--- src/rtl/core_data_mem.sv ---
// Per-core data scratchpad: one latched core load/store with programmable latency,
// plus a host preload/readback port that yields only on the core's access cycle.
module core_data_mem #(
   parameter int REG_SIZE  = 8,
   parameter int ADDR_SIZE = 8,
   parameter int LATENCY   = 2
) (
   input  logic                 clk,
   input  logic                 reset,
   input  logic [1:0]           enable_M,
   input  logic [ADDR_SIZE-1:0] addr_M,
   input  logic [REG_SIZE-1:0]  wr_data_M,
   output logic [REG_SIZE-1:0]  rd_data_M,
   output logic                 ready_M,
   input  logic                 host_we,
   input  logic                 host_re,
   input  logic [ADDR_SIZE-1:0] host_addr,
   input  logic [REG_SIZE-1:0]  host_wdata,
   output logic [REG_SIZE-1:0]  host_rdata,
   output logic                 host_stall
);

   typedef enum logic [1:0] {IDLE, WAIT, RESP} state_t;

   localparam logic [3:0] CNT_INIT = 4'(LATENCY - 1);

   logic [REG_SIZE-1:0]  mem [2**ADDR_SIZE];

   state_t               state_q, state_d;
   logic [3:0]           cnt_q, cnt_d;
   logic                 opWr_q, opWr_d;
   logic [ADDR_SIZE-1:0] addr_q, addr_d;
   logic [REG_SIZE-1:0]  wdata_q, wdata_d;
   logic [REG_SIZE-1:0]  rdData_q, rdData_d;
   logic                 ready_q, ready_d;
   logic [REG_SIZE-1:0]  hostRdata_q;
   logic                 coreWe;

   assign host_stall = (state_q == WAIT) && (cnt_q == 4'd0);
   assign rd_data_M  = rdData_q;
   assign ready_M    = ready_q;
   assign host_rdata = hostRdata_q;

   always_ff @(posedge clk or negedge reset) begin
      if (!reset) begin
         state_q  <= IDLE;
         cnt_q    <= 4'd0;
         opWr_q   <= 1'b0;
         addr_q   <= '0;
         wdata_q  <= '0;
         rdData_q <= '0;
         ready_q  <= 1'b0;
      end else begin
         state_q  <= state_d;
         cnt_q    <= cnt_d;
         opWr_q   <= opWr_d;
         addr_q   <= addr_d;
         wdata_q  <= wdata_d;
         rdData_q <= rdData_d;
         ready_q  <= ready_d;
      end
   end

   always_comb begin
      state_d  = state_q;
      cnt_d    = cnt_q;
      opWr_d   = opWr_q;
      addr_d   = addr_q;
      wdata_d  = wdata_q;
      rdData_d = rdData_q;
      ready_d  = 1'b0;
      coreWe   = 1'b0;
      case (state_q)
         IDLE: begin
            if (enable_M != 2'b00) begin
               state_d = WAIT;
               cnt_d   = CNT_INIT;
               opWr_d  = enable_M[1];
               addr_d  = addr_M;
               wdata_d = wr_data_M;
            end
         end
         WAIT: begin
            if (cnt_q != 4'd0) begin
               cnt_d = cnt_q - 4'd1;
            end else begin
               state_d = RESP;
               ready_d = 1'b1;
               if (opWr_q) begin
                  coreWe = 1'b1;
               end else begin
                  rdData_d = mem[addr_q];
               end
            end
         end
         RESP: begin
            state_d = IDLE;
         end
         default: begin
            state_d = IDLE;
         end
      endcase
   end

   // The core write and any host write can never coincide: the host is stalled on that edge.
   always_ff @(posedge clk) begin
      if (coreWe) begin
         mem[addr_q] <= wdata_q;
      end else if (host_we && !host_stall) begin
         mem[host_addr] <= host_wdata;
      end
   end

   always_ff @(posedge clk or negedge reset) begin
      if (!reset) begin
         hostRdata_q <= '0;
      end else if (host_re && !host_we && !host_stall) begin
         hostRdata_q <= mem[host_addr];
      end
   end

endmodule

--- config.mk ---
export PLATFORM = asap7
export DESIGN_NAME = core_data_mem
export DESIGN_NICKNAME = d
export VERILOG_FILES = /design/src/rtl/core_data_mem.sv
export SDC_FILE = /design/constraint.sdc
export NUM_CORES = 2
export LEC_CHECK = 0
export ABC_AREA = 1
export BUFFER_PORTS_ARGS = -buffer_cell BUFx2_ASAP7_75t_R
export CAP_MARGIN = 25
export CORE_MARGIN = 0.5
export CORE_UTILIZATION = 50
export CORNER = BC
export DETAILED_ROUTE_END_ITERATION = 16
export MAX_ROUTING_LAYER = M5
export PLACE_DENSITY = 0.68
export SYNTH_ARGS = -nofsm -noshare
export SYNTH_HDL_FRONTEND = slang
export SYNTH_SLANG_ARGS = --single-unit
--- constraint.sdc ---
# times in ps, capacitances in fF
create_clock -name clk -period 880 [get_ports clk]
set_input_delay 88 -clock clk [delete_from_list [all_inputs] [get_ports clk]]
set_output_delay 88 -clock clk [all_outputs]
set_load 5 [all_outputs]
==> results.yml <==
status:
  outcome: "finished with violations"
  violations: "max-slew violations"
yosys:
  ys_types: 38
  synthCells: 18142
  syn_area_per_cell_sq_um: 0.115
  synth.ff_latch_count: 2088
  async_flop_share_pct: 1.92
  synth-main-ff-cell: "DFFHQNx1"
  yosysSeqAreaShare_pct: 29.3
  syn_area_sq_mm: 0.00209
  yosysWarningCount: 1
clock_network:
  cts-root-buf: "BUFx16f"
  worstSkewPairLatency_ps: 107
  clk_pin_slew_ps: 15
  htree_levels: 3
  clkSinkCount: 2088
  cts_tree: "built"
  clock_path_buffers: 4
  cts_resized: 0
  postCtsHoldBufs: 53
  post-cts-setup-buffer-count: 0
  cts_buffers: 120
die:
  die-area_sq_mm: 0.00431
  initial_utilization_pct: 50.2
  die_w_um: 65.7
  num_rows: 239
  io_pins: 56
  die_h_um: 65.7
  core_area_sq_mm: 0.00417
timing:
  rsz0062_at_grt: "no"
  max_freq_ghz: 1.72
  fin_ws_ps: 297
  finalClockSkew_ps: 13.6
  setup_viol: 0
  hold_viol_final: 0
  final.setup.tns_ps: 0
  finalCritPeriodShare_pct: 66.3
  drv_slew: 55
  worst_pin_slew_ps: 354
  min_period_ps: 583
  relSlewSlack_pct: -10.6
pwr:
  report.power.total_w: 0.0224
  leakage_nw: 1280
  power_density_mw_per_mm2: 10600
  vdd_drop_max_uv: 5580
place:
  place_ws_ps: 340
  dp_hpwl_um: 37400
  gp_congestion: 0.657
  place_area_sq_mm: 0.00203
  portBuffers: 55
final_layout:
  syn_to_final_growth_pct: 0.721
  final_util_pct: 50.5
  finish.net_count: 17216
  layout-drive-gt1-share_pct: 12.9
  finish.instance_area_sq_mm: 0.00211
  n_antenna_cell: 0
min_path:
  min_path_type: "in -> reg"
grt:
  grt_max_degree: 117
  overflow: 0
  grt_pass1_vias: 132310
  track_usage_pct: 21.0
  grt_pass1_wl_um: 85600
detailed_routing:
  first_pass_iters: 4
  drt_iter0_drc: 2354
  wl_um: 60100
  drc: 0
  wire_per_inst_um: 3.34
  via_per_inst: 8.78
  num_vias: 157984
  antenna_left: 0
worst_setup_path:
  start_kind: "flip-flop"
  required_ps: 969
  arrival_ps: 672
  crit_path_end_kind: "flip-flop"
  path_max_fanout: 83
  worstSetupPathType: "reg -> reg"
run:
  cap_viol_max_count: 0
area by class of cell:
class	instances	area (sq um)
clock inverters	31	4.24
well taps	719	21.0
tie cells	40	1.75
repair buffers	443	47.3
flip-flops and latches	2088	612
multi-input cells	12989	1290
clock buffers	190	64.9
fillers	21747	2060
inverters	1496	66.3
placed cells by master (no fill, tap or decap), drive strengths merged:
cell type,synthesis,final
NOR2,3234,3234
NAND2,2434,2434
AO21,2120,2120
DFFHQN,2048,2048
OAI21,1896,1896
AOI21,1652,1652
INV,1496,1522
OA21,1159,1159
BUF,1568,633
AND2,140,140
AOI22,115,115
AOI211,53,53
OR2,43,43
DFFASRHQN,40,40
TIEHI,1,40
AOI221,34,34
AND3,34,34
NOR3,31,31
OAI22,26,26
OA22,12,12
CKINVDC,0,5
OA31,3,3
OA211,1,1
NAND3,1,1
AO221,1,1
cell families after synthesis:
| family | after synthesis | share of synthesized area, % |
|---|---|---|
| AO/OA/AOI/OAI | 7072 | 36.2 |
| other | 1 | 0.00209 |
| buffers and inverters | 3064 | 9.12 |
| flip-flops | 2088 | 29.3 |
| AND/OR/NAND/NOR | 5917 | 25.4 |
per-stage QoR:
stage	hold WS [ps]	instances
floorplan	34.1	18181
global placement	34.7	17707
detailed placement	35.1	17715
CTS	1.47	17989
global route	17.4	17996
finish	26.4	17996
layer usage:
metal / global-route usage [%] / routed length [um] / up-vias
M5: 1.77 / 995 / 0
M4: 2.30 / 7080 / 604
M7: - / 0 / -
M3: 34.5 / 30400 / 11108
M6: - / 0 / 0
M1: - / - / 56907
M2: 39.3 / 21600 / 89365
synthesized netlist by cell type, types with 115 or more instances:
| cell type | count | area [sq um] |
|---|---|---|
| DFFHQNx1 | 2048 | 597 |
| AO21x1 | 2120 | 185 |
| AOI21x1 | 1652 | 193 |
| OA21x2 | 1159 | 118 |
| OAI21x1 | 1896 | 221 |
| NAND2x1 | 2316 | 203 |
| AND2x2 | 138 | 12.1 |
| NAND2x2 | 118 | 17.2 |
| BUFx2 | 1248 | 91.0 |
| INVx1 | 1477 | 64.6 |
| BUFx3 | 185 | 16.2 |
| NOR2x1 | 3181 | 278 |
| AOI22x1 | 115 | 16.8 |
power by group:
part	switching, W	total, W	internal, W	leakage [nW]
logic	0.00714	0.0117	0.00455	903
clock network	0.00143	0.00366	0.00222	68.6
registers	0.00105	0.00703	0.00597	306
total	0.00962	0.0224	0.0127	1280
path summary, 6_finish.rpt:
path,startpoint,to,slack (ps),cells past startpoint
min in group asynchronous,reset,wdata_q[4]$_DFFE_PN0P_,33,5
worst min register to register,mem[0][0]$_DFFE_PP_,mem[0][0]$_DFFE_PP_,35,1
worst min-delay path,addr_M[6],addr_q[6]$_DFFE_PN0P_,26,4
worst max register to register,cnt_q[0]$_DFFE_PN0P_,mem[51][0]$_DFFE_PP_,297,13
max in group asynchronous,reset,rd_data_M[6]$_DFFE_PN0P_,773,5
worst max-delay path,cnt_q[0]$_DFFE_PN0P_,mem[51][0]$_DFFE_PP_,297,13
flip-flops by register name, summed over array words and instances (netlist names):
register / flops
mem: 2048
state_q: 2
rd_data_M: 8
wdata_q: 8
cnt_q: 4
opWr_q: 1
ready_M: 1
host_rdata: 8
addr_q: 8
critical path, cell delays in order (launching register included):
cell,delay [ps]
DFFASRHQNx1,52
AND2x4,19
AND3x4,21
NAND2x2,15
NAND2x2,57
NAND2x1,16
OAI21x1,18
NOR2x1,41
NAND2x2,38
INVx3,43
BUFx6f,40
NAND2x2,70
NOR2x1,17
NOR2x1,11
Power figures use the tool's default switching activity.
